==> config.mk <==
export PLATFORM = asap7
export DESIGN_NAME = pipe_hazard_tracker
export DESIGN_NICKNAME = d
export VERILOG_FILES = /design/src/rtl/pipe_hazard_tracker_pkg.sv /design/src/rtl/sat_counter.sv /design/src/rtl/pipe_hazard_tracker.sv
export SDC_FILE = /design/constraint.sdc
export NUM_CORES = 1
export LEC_CHECK = 0
export BUFFER_PORTS_ARGS = -buffer_cell BUFx2_ASAP7_75t_R
export CAP_MARGIN = 20
export CORE_MARGIN = 1
export CORE_UTILIZATION = 24
export CORNER = WC
export CTS_BUF_LIST = BUFx4_ASAP7_75t_R BUFx8_ASAP7_75t_R BUFx16f_ASAP7_75t_R
export CTS_CLUSTER_DIAMETER = 50
export DETAILED_ROUTE_END_ITERATION = 10
export PLACE_DENSITY = 0.44
export SYNTH_ARGS = -nofsm -noshare
export SYNTH_HDL_FRONTEND = slang
export SYNTH_SLANG_ARGS = --single-unit
==> constraint.sdc <==
# times in ps, capacitances in fF
create_clock -name clk -period 714 [get_ports clk]
set_clock_uncertainty 5 [all_clocks]
set_input_delay 71.4 -clock clk [delete_from_list [all_inputs] [get_ports clk]]
set_output_delay 71.4 -clock clk [all_outputs]
set_load 3 [all_outputs]
==> src/rtl/pipe_hazard_tracker_pkg.sv <==
// Shared defaults and the stage-entry layout for the post-decode hazard tracker.
package pipe_hazard_tracker_pkg;

  localparam int ADDR_W_DEF = 4;
  localparam int PC_W_DEF   = 32;

  // Stage entry at the default widths of the ARM core. The tracker itself
  // re-declares this layout with its own ADDR_W/PC_W parameters.
  typedef struct packed {
    logic                  valid;
    logic                  wb_en;
    logic                  mem_r_en;
    logic [ADDR_W_DEF-1:0] dest;
    logic [PC_W_DEF-1:0]   pc;
  } stage_entry_t;

endpackage

==> src/rtl/sat_counter.sv <==
// Up-counter that sticks at all-ones instead of wrapping.
module sat_counter #(
  parameter int CNT_W = 16
) (
  input  logic             clk,
  input  logic             rst_n,
  input  logic             inc_i,
  output logic [CNT_W-1:0] count_o
);

  logic [CNT_W-1:0] cnt_q;
  logic [CNT_W-1:0] cnt_d;

  // Next count: step only when requested and not already saturated.
  always_comb begin
    cnt_d = cnt_q;
    if (inc_i && (cnt_q != '1)) begin
      cnt_d = cnt_q + CNT_W'(1);
    end
  end

  // Count register.
  // NOTE: state registers use non-blocking assignments so every flop samples
  // the values from before the edge, independent of statement order.
  always_ff @(posedge clk or negedge rst_n) begin
    if (!rst_n) begin
      cnt_q <= '0;
    end else begin
      cnt_q <= cnt_d;
    end
  end

  assign count_o = cnt_q;

endmodule

==> src/rtl/pipe_hazard_tracker.sv <==
// Tracks instructions past ID through DEPTH stages, raises the RAW stall
// request for ID/IF, passes branch flush through, and reports retirement.
module pipe_hazard_tracker
  import pipe_hazard_tracker_pkg::*;
#(
  parameter int DEPTH  = 3,
  parameter int ADDR_W = ADDR_W_DEF,
  parameter int PC_W   = PC_W_DEF,
  parameter int FWD_EN = 0,
  parameter int CNT_W  = 16
) (
  input  logic              clk,
  input  logic              rst,
  input  logic              id_valid,
  input  logic [ADDR_W-1:0] id_src1,
  input  logic [ADDR_W-1:0] id_src2,
  input  logic              id_two_src,
  input  logic              id_wb_en,
  input  logic              id_mem_r_en,
  input  logic [ADDR_W-1:0] id_dest,
  input  logic [PC_W-1:0]   id_pc,
  input  logic              branch_taken,
  output logic              hazard,
  output logic              flush,
  output logic [DEPTH-1:0]  stage_valid,
  output logic              retire_valid,
  output logic [PC_W-1:0]   retire_pc,
  output logic [ADDR_W-1:0] retire_dest,
  output logic              retire_wb_en,
  output logic [CNT_W-1:0]  stall_cnt,
  output logic [CNT_W-1:0]  retire_cnt
);

  typedef struct packed {
    logic              valid;
    logic              wb_en;
    logic              mem_r_en;
    logic [ADDR_W-1:0] dest;
    logic [PC_W-1:0]   pc;
  } entry_t;

  entry_t stage_q [DEPTH];
  entry_t stage_d [DEPTH];
  entry_t id_entry;
  logic   raw_match;
  logic   accept;

  // An in-flight entry produces src if it will write that register.
  function automatic logic produces(input entry_t e, input logic [ADDR_W-1:0] src);
    return e.valid & e.wb_en & (e.dest == src);
  endfunction

  // RAW detection. Without forwarding every stage but the last (WB) is checked;
  // the register file writes before it reads, so WB never needs a stall.
  // With forwarding only a load sitting in EXE can't be bypassed in time.
  // NOTE: every signal assigned here gets a default first so no path leaves
  // it unassigned, which would otherwise infer a latch.
  always_comb begin
    raw_match = 1'b0;
    if (FWD_EN != 0) begin
      raw_match = stage_q[0].mem_r_en &
                  (produces(stage_q[0], id_src1) |
                   (id_two_src & produces(stage_q[0], id_src2)));
    end else begin
      for (int k = 0; k < DEPTH - 1; k++) begin
        raw_match = raw_match | produces(stage_q[k], id_src1) |
                    (id_two_src & produces(stage_q[k], id_src2));
      end
    end
  end

  // A taken branch squashes ID, so it overrides any stall request.
  assign hazard = id_valid & ~branch_taken & raw_match;
  assign flush  = branch_taken;
  assign accept = id_valid & ~hazard & ~branch_taken;

  // Entry built from the instruction currently in ID.
  always_comb begin
    id_entry          = '0;
    id_entry.valid    = 1'b1;
    id_entry.wb_en    = id_wb_en;
    id_entry.mem_r_en = id_mem_r_en;
    id_entry.dest     = id_dest;
    id_entry.pc       = id_pc;
  end

  // Shift: stage 0 takes ID or a bubble; older stages move down unconditionally.
  always_comb begin
    stage_d[0] = accept ? id_entry : entry_t'('0);
    for (int k = 1; k < DEPTH; k++) begin
      stage_d[k] = stage_q[k-1];
    end
  end

  // Stage registers.
  // NOTE: the whole stage array is reset, not just the valid bits, because
  // dest/pc feed retire outputs that must read 0 after reset.
  always_ff @(posedge clk or negedge rst) begin
    if (!rst) begin
      stage_q <= '{default: '0};
    end else begin
      stage_q <= stage_d;
    end
  end

  // Per-stage valid vector, bit 0 = EXE.
  always_comb begin
    stage_valid = '0;
    for (int k = 0; k < DEPTH; k++) begin
      stage_valid[k] = stage_q[k].valid;
    end
  end

  assign retire_valid = stage_q[DEPTH-1].valid;
  assign retire_pc    = stage_q[DEPTH-1].pc;
  assign retire_dest  = stage_q[DEPTH-1].dest;
  assign retire_wb_en = stage_q[DEPTH-1].wb_en;

  sat_counter #(.CNT_W(CNT_W)) u_stall_cnt (
    .clk     (clk),
    .rst_n   (rst),
    .inc_i   (hazard),
    .count_o (stall_cnt)
  );

  sat_counter #(.CNT_W(CNT_W)) u_retire_cnt (
    .clk     (clk),
    .rst_n   (rst),
    .inc_i   (retire_valid),
    .count_o (retire_cnt)
  );

endmodule

## Word level (Yosys, flattened, before mapping)

Cells that the tools add are included.

| word-level totals | value |
|---|---|
| logic and storage cells | 42 |
| output and inout bits | 75 |
| bits in registers | 146 |

| cells by class | value |
|---|---|
| reduce and logical (&&, ||, !) cells | 2 |
| muxes and demuxes | 1 |
| equality and inequality tests | 6 |
| add/sub/neg operators | 2 |
| bitwise logic cells | 17 |

Operators by type and width:

| cell | count |
|---|---|
| 39-bit two-way mux | 1 |
| 16-bit by 1-bit adder with 16-bit output, second input constant | 2 |
| 16-bit inequality test, second input constant | 2 |
| 4-bit == test | 4 |
| 1-bit bitwise AND | 12 |
| 1-bit bitwise OR | 3 |
| 1-bit logical AND | 2 |
| 1-bit NOT | 2 |

## Depth between registers and ports, before layout

Gate-level depths: netlist of run 1.

| logic depth | value |
|---|---|
| depth in word-level cells | 11 |
| mapped depth | 8 |
| mapped depth without buffers | 6 |

## Cells and area by module

A second synthesis of run 1 with hierarchy kept.

| second synthesis, totals | value |
|---|---|
| cell total of the unflattened synthesis | 471 |
| area total of the unflattened synthesis | 82.129 um^2 |

By module, submodules not included:

| module | area an instance (um^2) | times used | cells an instance |
|---|---|---|---|
| pipe_hazard_tracker | 57.926 | 1 | 313 |
| sat_counter | 12.101 | 2 | 79 |

## Worst setup path before layout of run 1

No wires, ideal clock.

| timing | value |
|---|---|
| path type | register -> register |
| start | register u_stall_cnt.cnt_q[1], in the netlist u_stall_cnt.count_o[1] |
| end | register u_stall_cnt.cnt_q[1], in the netlist u_stall_cnt.count_o[1] |
| data arrival time | 503.5 ps |
| period minus slack after synthesis | 548.2 ps |
| stages on the path, launching flop included | 8 |
| path buffers | 1 |
| data required time | 669.3 ps |
| path slack | 165.8 ps |
| cells stage by stage | DFFASRHQNx1 > OR4x1 > OR4x1 > OR5x1 > OR4x1 > BUFx6f > AND3x2 > XNOR2x1 |

| on the way | value |
|---|---|
| longest elaborated chain between the ends | 2 |

Ends and longest elaborated chain:

| element | line | text |
|---|---|---|
| from (decl) | sat_counter.sv:11 | `logic [CNT_W-1:0] cnt_q;` |
| from (signal assigned) | sat_counter.sv:29 | `cnt_q <= cnt_d;` |
| parallel branches: the longest is 2 deep, another holds 16-bit by 1-bit adder with 16-bit output | n/a |  |

Several ways; the timed one is not identified.
A chain may end at the register's enable or synchronous reset.

## Worst setup path after layout of run 1

| timing | value |
|---|---|
| start | register stage_q, in the netlist stage_d[33] |
| end | output hazard |

| on the way | value |
|---|---|
| longest elaborated chain between the ends | 5 |

Ends and longest elaborated chain:

| element | line | text |
|---|---|---|
| from (decl) | pipe_hazard_tracker.sv:42 | `entry_t stage_q [DEPTH];` |
| from (signal assigned) | pipe_hazard_tracker.sv:102 | `stage_q <= stage_d;` |
| 4-bit == test | pipe_hazard_tracker.sv:50 | `return e.valid & e.wb_en & (e.dest == src);` |
| 1-bit bitwise AND | pipe_hazard_tracker.sv:50 |  |
| 1-bit bitwise OR / 1-bit bitwise AND (equally long branches) | pipe_hazard_tracker.sv:66, pipe_hazard_tracker.sv:67 |  |
| 1-bit bitwise OR * | pipe_hazard_tracker.sv:66 | `raw_match = raw_match \| produces(stage_q[k], id_src1) \|` |
| 1-bit bitwise AND * | pipe_hazard_tracker.sv:73 | `assign hazard = id_valid & ~branch_taken & raw_match;` |
| to (decl) | pipe_hazard_tracker.sv:23 | `output logic hazard,` |

Mark *: on every way between the ends. The rest lies on a longest branch, timed or not.

==> results of run 1 <==
[where the power goes]
part	internal [mW]	switching [mW]	total, mW	leakage [nW]
sequential	0.135	0.00494	0.140	303
clock	0.140	0.0901	0.231	139
combinational	0.0233	0.0256	0.0496	678
[registers in the layout, summed over array words and instances, names as in the netlist]
| name | flops |
|---|---|
| stage_d | 74 |
| retire_dest | 4 |
| stage_valid | 2 |
| retire_valid | 1 |
| u_retire_cnt.count_o | 16 |
| retire_pc | 32 |
| retire_wb_en | 1 |
| u_stall_cnt.count_o | 16 |
[layer usage]
metal  track usage, %  routed length [µm]  vias up
M7                  0                   0        -
M1                  -                   -     1933
M5              2.155                  78        0
M3              9.254                 708      184
M4              1.883                  94       82
M6                  0                   0        0
M2              8.691                 529     2679
[through the flow]
stage | instance area, µm² | std cells | hold slack, ps | utilization [%]
6_report | 113.7 | 998 | 12.86 | 34.65
4_1_cts | 113.7 | 998 | 5.240 | 34.65
2_1_floorplan | 85.88 | 603 | 38.15 | -
3_5_place_dp | 98.15 | 851 | 62.64 | 29.90
3_3_place_gp | 98.15 | 851 | 62.14 | 29.90
5_1_grt | 113.7 | 998 | 2.963 | 34.65
[synth_stat cells]
cell         count  area (µm²)
NOR2x1           9      0.7873
DFFASRHQNx1    146       55.35
OAI22x1          1      0.1458
NOR3x1           1      0.1604
XOR2x2          12       1.925
OR5x1            2      0.2333
OR4x1           10       1.021
OA211x2          2      0.2333
XNOR2x1          9       1.575
INVx1          150       6.561
BUFx2           11      0.8019
OR3x1            6      0.5249
AND4x1           6      0.6124
INVx2            1     0.05832
AO222x2          1      0.1750
AO21x1           4      0.3499
AND3x1           9      0.7873
AND2x2          43       3.762
NAND2x1          4      0.3499
OR2x2            2      0.1750
OA21x2           2      0.2041
XNOR2x2         15       2.406
BUFx6f           1      0.1458
AOI21x1          1      0.1166
OAI21x1          6      0.6998
AND5x1           2      0.2333
AND3x2           1      0.1021
TIEHIx1          1     0.04374
[logic make-up (layout without fill, tap and decap cells)]
| family | count (synthesis) | in the layout | share of synthesized area [%] |
|---|---|---|---|
| AOI/OAI and AO/OA | 17 | 17 | 2.420 |
| xor gates and xnor gates | 36 | 36 | 7.424 |
| buffers and inverters | 163 | 424 | 9.514 |
| DFF | 146 | 146 | 69.59 |
| other | 1 | 146 | 0.05500 |
| and+or+nand+nor | 95 | 95 | 11.00 |
[worst max-delay path, delay by kind of cell, from the launching register on]
kind	cells	cell delay [ps]
AOI/OAI and AO/OA	2	112
xor gates and xnor gates	1	64
buffers and inverters	1	58
DFF	1	116
and+or+nand+nor	1	60
[final cells by class]
cell class,count,share of cell area (%)
tie,146,5.615
sequential,146,48.66
tap,134,3.435
inverter,151,5.820
timing repair buffer,241,15.65
clock buffer,18,4.756
clock inverter,14,1.487
multi-input combinational,148,14.58
[timing repair]
action                                  CTS  global route
hold endpoints to repair                112             0
endpoints found under the setup margin    0             0
hold buffers                            115             0
[cells in the final DEF, fill, tap and decap left out]
cell          count
AND3x2            1
OA211x2           2
OR3x1             6
TIEHIx1         146
OAI21x1           6
XNOR2x2          15
INVx3             2
OR5x1             2
INVx5             4
BUFx5             1
NAND2x1           4
DFFASRHQNx1     146
AND2x2           43
XOR2x2           12
BUFx16f          16
NOR3x1            1
AO21x1            4
OAI22x1           1
CKINVDCx5p33      2
AND3x1            9
INVx2             3
INVx1           150
BUFx6f            1
BUFx8             2
AO222x2           1
INVx6             1
AOI21x1           1
NOR2x1            9
XNOR2x1           9
OR2x2             2
BUFx3             1
INVx4             3
BUFx4             1
AND4x1            6
OA21x2            2
BUFx2           237
OR4x1            10
AND5x1            2
[worst max path at each step]
stage | cells after the start | from | endpoint | slack, ps
CTS | 5 | stage_d[33] | hazard | 58
finish | 5 | stage_d[33] | hazard | 65
global route | 5 | stage_d[33] | hazard | 41
global placement | 6 | u_stall_cnt.count_o[1] | u_stall_cnt.count_o[7] | 114
floorplan | 7 | u_stall_cnt.count_o[1] | u_stall_cnt.count_o[1] | 166
detailed placement | 6 | u_stall_cnt.count_o[1] | u_stall_cnt.count_o[9] | 109
==> reports/qor.csv, run 1 <==
metric,value,unit
outcome,"finished, final reports clean",
hold_start,id_pc[31],
cts-root-buf,BUFx4,
worstSetupPathType,reg -> out,
p_total,0.4205,mW
die_area,408.2,µm²
place_congestion,0.5265,
grt_pass1_wl,2.290,mm
hpwl,955.5,µm
cp.required,638,ps
wl_per_cell,1.415,µm
start_util,24.23,%
grt_max_degree,76,
min_delay_path_depth,5,
htreeDepth,4,
io_buffers,124,
fillers,1630,
synth_area,79.53,µm²
fin_crit_sh,90.93,%
clock_path_buffers,2,
cts_setup_buffers,0,
drv_cap,0,
cts_buffers,17,
powerDensity,3697,nW/µm²
regToRegSetupSlack,105,ps
slew_headroom,32.43,%
core_area,328.2,µm²
tns,0,ps
hold_class,in -> reg,
synth_cell_types,28,
area_growth,43.01,%
pin_count,126,
cts.clk_slew.worst_paths,23,ps
cts_sinks,146,
first_iter_violations,76,
ff2ff_path_depth,6,
nNetsFinal,902,
cts_tree,built,
grt_util_all_layers,4.480,%
yosysSeqAreaShare,69.59,%
slew_viol_final,0,
setup_viol,0,
cp_max_fo,17,
drc,0,
cp-end-kind,output pin,
syn-instance-count,458,
postLayoutSetupSlackWorst,64.79,ps
worstHoldEndpoint,stage_d[70],
antenna_left,0,
globalRouteOverflowTotal,0,
die_y,20.20,µm
reg2reg_to,u_stall_cnt.count_o[7],
period_minus_slack,649.2,ps
avgSynthCellArea,0.1737,µm²
routed_via_density,4.888,
dp_slack,109.0,ps
critPathSlowestCell,DFFASRHQNx1,
wl,1.412,mm
vias,4878,
yosysWarnings,1,
worstPathCellList,"XOR2x2, AND5x1, AO21x1, OA21x2, BUFx2",
p_leak,1121,nW
fmax,1.540,GHz
vdd_ir_drop_max,1.745,mV
register_area,55.35,µm²
grt_pass1_vias,4893,
ys_ff_latch,146,
tightest_slew,216.2,ps
insertion_delay,159,ps
slowest_delay,116,ps
first_pass_iters,2,
dieWidth,20.20,µm
rr_startpoint,u_stall_cnt.count_o[1],
drive_gt1_share,40.74,%
diodes,0,
cp-start-kind,flip-flop,
hold_viol_final,0,
grt_setup_unrepaired,false,
cp_data_arrival_time,573,ps
rows,67,
multi_input_area,16.58,µm²
Note: power is estimated with default switching activity, not from simulation.
==> run 2, diff against run 1 <==
--- a/config.mk
+++ b/config.mk
@@ -8,12 +8,12 @@
 export BUFFER_PORTS_ARGS = -buffer_cell BUFx2_ASAP7_75t_R
 export CAP_MARGIN = 20
 export CORE_MARGIN = 1
-export CORE_UTILIZATION = 24
+export CORE_UTILIZATION = 55
 export CORNER = WC
 export CTS_BUF_LIST = BUFx4_ASAP7_75t_R BUFx8_ASAP7_75t_R BUFx16f_ASAP7_75t_R
 export CTS_CLUSTER_DIAMETER = 50
 export DETAILED_ROUTE_END_ITERATION = 10
-export PLACE_DENSITY = 0.44
+export PLACE_DENSITY = 0.82
 export SYNTH_ARGS = -nofsm -noshare
 export SYNTH_HDL_FRONTEND = slang
 export SYNTH_SLANG_ARGS = --single-unit
==> run 2 against run 1 <==
  * Critical path depth unchanged
  * Worst hold slack better by 3.6 ps
  * Clock power down 3%
  * Sequential power about the same
  * Power down 1.4%
  * Sequential share of layout area up 0.78 points
  * Combinational power up 2%
  * Clock-buffer cell count up 1
  * Core utilization up 44 points
  * Highest routed layer unchanged
==> reports/qor.csv, run 2 (synthesis results as in run 1) <==
metric,value,unit
outcome,"finished, final reports clean",
final_cell_mix,"BUFx2 (237), INVx1 (150), DFFASRHQNx1 (146), TIEHIx1 (146), AND2x2 (43)",
final_cells,950,
grt_pass1_vias,5369,
fmax,1.550,GHz
dp_slack,113.4,ps
cts_setup_buffers,0,
period_minus_slack,645.3,ps
diodes,0,
cts-root-buf,BUFx4,
powerDensity,3705,nW/µm²
routed_via_density,5.441,
critPathSlowestCell,DFFASRHQNx1,
htreeDepth,4,
setup_viol,0,
io_buffers,124,
globalRouteOverflowTotal,0,
slew_headroom,14.47,%
cp_max_fo,17,
vias,5169,
die_area,196.7,µm²
vdd_ir_drop_max,1.606,mV
grt_pass1_wl,2.448,mm
tightest_slew,273.7,ps
tns,0,ps
final_common_cell,BUFx2,
hold_viol_final,0,
cts.clk_slew.worst_paths,22,ps
drv_cap,0,
grt_max_degree,100,
hold_class,in -> async,
nNetsFinal,901,
hpwl,933,µm
dr_wl_m4,134,µm
p_leak,1116,nW
finish.utilization,78.60,%
first_iter_violations,130,
dieWidth,14.03,µm
slowest_delay,118,ps
postLayoutSetupSlackWorst,68.72,ps
start_util,55.85,%
cts_sinks,146,
drc,0,
place_congestion,0.5530,
wl_per_cell,1.574,µm
core_area,142.4,µm²
reg2reg_to,u_stall_cnt.count_o[11],
worstSetupPathType,reg -> out,
p_total,0.4148,mW
drive_gt1_share,40.60,%
clock_path_buffers,2,
cp.required,638,ps
worstPathCellList,"XOR2x2, AND5x1, AO21x1, OA21x2, BUFx2",
placed_cells,804,
antenna_left,0,
largest_reg_flops,74,
fin_crit_sh,90.37,%
grt_util_all_layers,9.968,%
cp_data_arrival_time,569,ps
die_y,14.03,µm
cp-end-kind,output pin,
slew_viol_final,0,
route.m3.wl,874,µm
regToRegSetupSlack,97,ps
grt_setup_unrepaired,false,
ff2ff_path_depth,6,
rr_startpoint,u_stall_cnt.count_o[1],
cp-start-kind,flip-flop,
cts_buffers,17,
rows,44,
wl,1.495,mm
cts_tree,built,
insertion_delay,158,ps
area_growth,40.75,%
wl_m2,392,µm
first_pass_iters,4,
pin_count,126,
==> run 2: power by group <==
group / internal [mW] / switching [mW] / leakage (nW)
Combinational: 0.0232 / 0.0266 / 677
Sequential: 0.135 / 0.00523 / 303
Clock: 0.140 / 0.0832 / 136
==> run 2: how the worst max path moves through the flow <==
stage / from / to / slack (ps) / depth (start not counted)
5_1_grt: stage_d[35] / hazard / 50 / 5
3_5_place_dp: u_stall_cnt.count_o[1] / u_stall_cnt.count_o[7] / 113 / 6
6_report: stage_d[35] / hazard / 69 / 5
2_1_floorplan: u_stall_cnt.count_o[1] / u_stall_cnt.count_o[1] / 166 / 7
3_3_place_gp: u_stall_cnt.count_o[1] / u_stall_cnt.count_o[7] / 128 / 6
4_1_cts: stage_d[35] / hazard / 68 / 5
==> run 2: what timing repair did <==
item / CTS / global route
hold buffers: 115 / 0
endpoints found under the hold margin: 136 / 0
endpoints found under the setup margin: 0 / 0
==> run 2: critical path: cells and delay by family (launching register included) <==
| kind | cells | cell delay [ps] |
|---|---|---|
| buffers and inverters | 1 | 57 |
| AOI/OAI and AO/OA | 2 | 111 |
| and+or+nand+nor | 1 | 58 |
| DFF | 1 | 118 |
| xor gates and xnor gates | 1 | 65 |
==> run 2: cell type report <==
class,instances,area [µm²]
inverters,151,6.619
fillers,553,30.47
repair buffers,240,17.71
clock buffers,19,5.511
flip-flops and latches,146,55.35
multi-input cells,148,16.58
tie cells,146,6.386
clock inverters,12,1.225
well taps,88,2.566
==> run 2: routing by layer <==
layer	GRT usage, %	up-vias	share of wire, %
M1	-	1924	-
M2	16.78	2780	26
M3	23.69	357	58
M4	3.273	108	9.0
M5	4.605	0	6.2
M6	0	0	0
M7	0	-	0
==> run 2: stage by stage <==
stage          hold slack, ps  cell area, µm²
6_report                16.46           111.9
3_3_place_gp            62.17           96.72
4_1_cts                 11.69           111.9
5_1_grt                 9.971           111.9
2_1_floorplan           38.15           85.88
3_5_place_dp            62.64           96.72
==> run 3, diff against run 2 <==
==> constraint.sdc (replaced) <==
# times in ps, capacitances in fF
create_clock -name clk -period 610 [get_ports clk]
set_clock_uncertainty 5 [all_clocks]
set_input_delay 61 -clock clk [delete_from_list [all_inputs] [get_ports clk]]
set_output_delay 61 -clock clk [all_outputs]
set_load 3 [all_outputs]
==> run 3 against run 2 <==
  * Worst hold slack got worse by 13 ps
  * Routed wire length down 4.6%
  * Sequential power rose by 16%
  * Core utilization is 0.22 points higher
  * Sequential cell count unchanged
  * First-iteration DRC count grew 12%
  * Die area stayed put
  * Sequential share of layout area fell by 0.13 points
  * Clock-buffer cell count decreased by 1
  * Non-clock buffer count grew 5
  * Critical path depth increased by 1
  * Critical path type is now reg -> reg
  * Largest cell class unchanged
  * Largest power group unchanged
  * Highest routed layer unchanged
==> reports/qor.csv, run 3 (synthesis results as in run 1) <==
metric,value,unit
pin_count,126,
multi_input_area,16.58,µm²
grt_util_all_layers,9.549,%
hpwl,907.9,µm
dp_slack,36.69,ps
register_area,55.35,µm²
fin_crit_sh,96.01,%
drc,0,
clock_path_buffers,2,
grt_pass1_vias,5159,
largest_reg_flops,74,
area_growth,41.14,%
fmax,1.708,GHz
place_congestion,0.5551,
cts-root-buf,BUFx4,
worstPathCellList,"OR4x1, OR4x1, OR5x1, OR4x1, AND4x1, XNOR2x2",
cts.clk_slew.worst_paths,21,ps
path_common_cell,OR4x1,
grt_max_degree,98,
cp_data_arrival_time,699,ps
critPathBufInv,0,
cts_buffers,17,
slew_headroom,28.20,%
cp.required,724,ps
globalRouteOverflowTotal,0,
grt_setup_unrepaired,false,
die_area,196.7,µm²
worstSetupPathType,reg -> reg,
regToRegSetupSlack,24,ps
vias,5058,
dieWidth,14.03,µm
final_cell_mix,"BUFx2 (242), INVx1 (150), DFFASRHQNx1 (146), TIEHIx1 (146), AND2x2 (43)",
nNetsFinal,906,
hold_viol_final,0,
tightest_slew,229.8,ps
core_area,142.4,µm²
io_buffers,124,
rows,44,
fillers,561,
p_leak,1126,nW
cp_top_family,simple AND/OR/NAND/NOR gates,
slowest_delay,116,ps
cts_tree,built,
cp-end-kind,flip-flop,
critPathSlowestCell,OR4x1,
first_iter_violations,146,
drive_gt1_share,40.88,%
start_util,55.85,%
wl_per_cell,1.495,µm
htreeDepth,4,
ff2ff_path_depth,6,
final_common_cell,BUFx2,
cp-start-kind,flip-flop,
hold_ws,3.137,ps
reg2reg_to,u_stall_cnt.count_o[11],
outcome,"finished, final reports clean",
routed_via_density,5.302,
postLayoutSetupSlackWorst,24.36,ps
die_y,14.03,µm
cp_max_fo,14,
setup_viol,0,
wl,1.426,mm
grt_pass1_wl,2.347,mm
hold_class,in -> async,
drv_cap,0,
first_pass_iters,4,
slew_viol_final,0,
rr_startpoint,u_stall_cnt.count_o[3],
diodes,0,
cts_sinks,146,
tns,0,ps
antenna_left,0,
period_minus_slack,585.6,ps
insertion_delay,156,ps
vdd_ir_drop_max,2.267,mV
powerDensity,4287,nW/µm²
-- run 3: changes by cell type in the layout (fill, tap and decap cells not counted), sizes merged --
cell and change:
BUF +4
-- run 3: routing by layer --
| layer | GRT usage [%] | routed length (µm) | vias to the layer above | share of wire [%] |
|---|---|---|---|---|
| M1 | - | - | 1936 | - |
| M2 | 16.69 | 405 | 2723 | 28 |
| M3 | 22.27 | 817 | 301 | 57 |
| M4 | 3.781 | 127 | 98 | 8.9 |
| M5 | 3.650 | 76 | 0 | 5.3 |
| M6 | 0 | 0 | 0 | 0 |
| M7 | 0 | 0 | - | 0 |
-- run 3: area by class of cell --
class	count	area share [%]
Sequential cell	146	49.31
Inverter	151	5.897
Tie cell	146	5.689
Clock inverter	12	1.104
Timing Repair Buffer	245	16.13
Tap cell	88	2.286
Clock buffer	18	4.819
Multi-Input combinational cell	148	14.77
-- run 3: worst max-delay path by stage --
stage	from	end	cells after the start
6_report	u_stall_cnt.count_o[3]	u_stall_cnt.count_o[11]	6
5_1_grt	u_stall_cnt.count_o[3]	u_stall_cnt.count_o[11]	6
4_1_cts	u_stall_cnt.count_o[3]	u_stall_cnt.count_o[11]	6
3_5_place_dp	u_stall_cnt.count_o[3]	u_stall_cnt.count_o[11]	6
3_3_place_gp	u_stall_cnt.count_o[0]	u_stall_cnt.count_o[5]	6
2_1_floorplan	u_stall_cnt.count_o[1]	u_stall_cnt.count_o[1]	7
-- run 3: stage by stage --
step	cell area (µm²)	total power, mW	std cells	util, %
floorplan	85.88	0.1986	603	-
global placement	97.04	0.2149	808	68.14
detailed placement	97.04	0.2162	808	68.14
CTS	112.3	0.4822	954	78.82
global route	112.3	0.4958	954	78.82
finish	112.3	0.4812	954	78.82
-- run 3: repair_timing --
action	4_1_cts	5_1_grt
setup buffers	1	0
endpoints found under the setup margin	1	0
hold buffers	115	0
hold endpoints to repair	134	0
-- run 3: worst reg2reg max path: cells and delay by family, from the launching register on --
family	cells	stage delay [ps]
xor gates and xnor gates	1	45
and+or+nand+nor	5	404
DFF	1	94
-- run 3: where the power goes --
| group | total [mW] | internal [mW] | switching, mW |
|---|---|---|---|
| Combinational | 0.0588 | 0.0273 | 0.0308 |
| Sequential | 0.164 | 0.158 | 0.00599 |
| Clock | 0.258 | 0.162 | 0.0956 |
| Total | 0.481 | 0.348 | 0.132 |
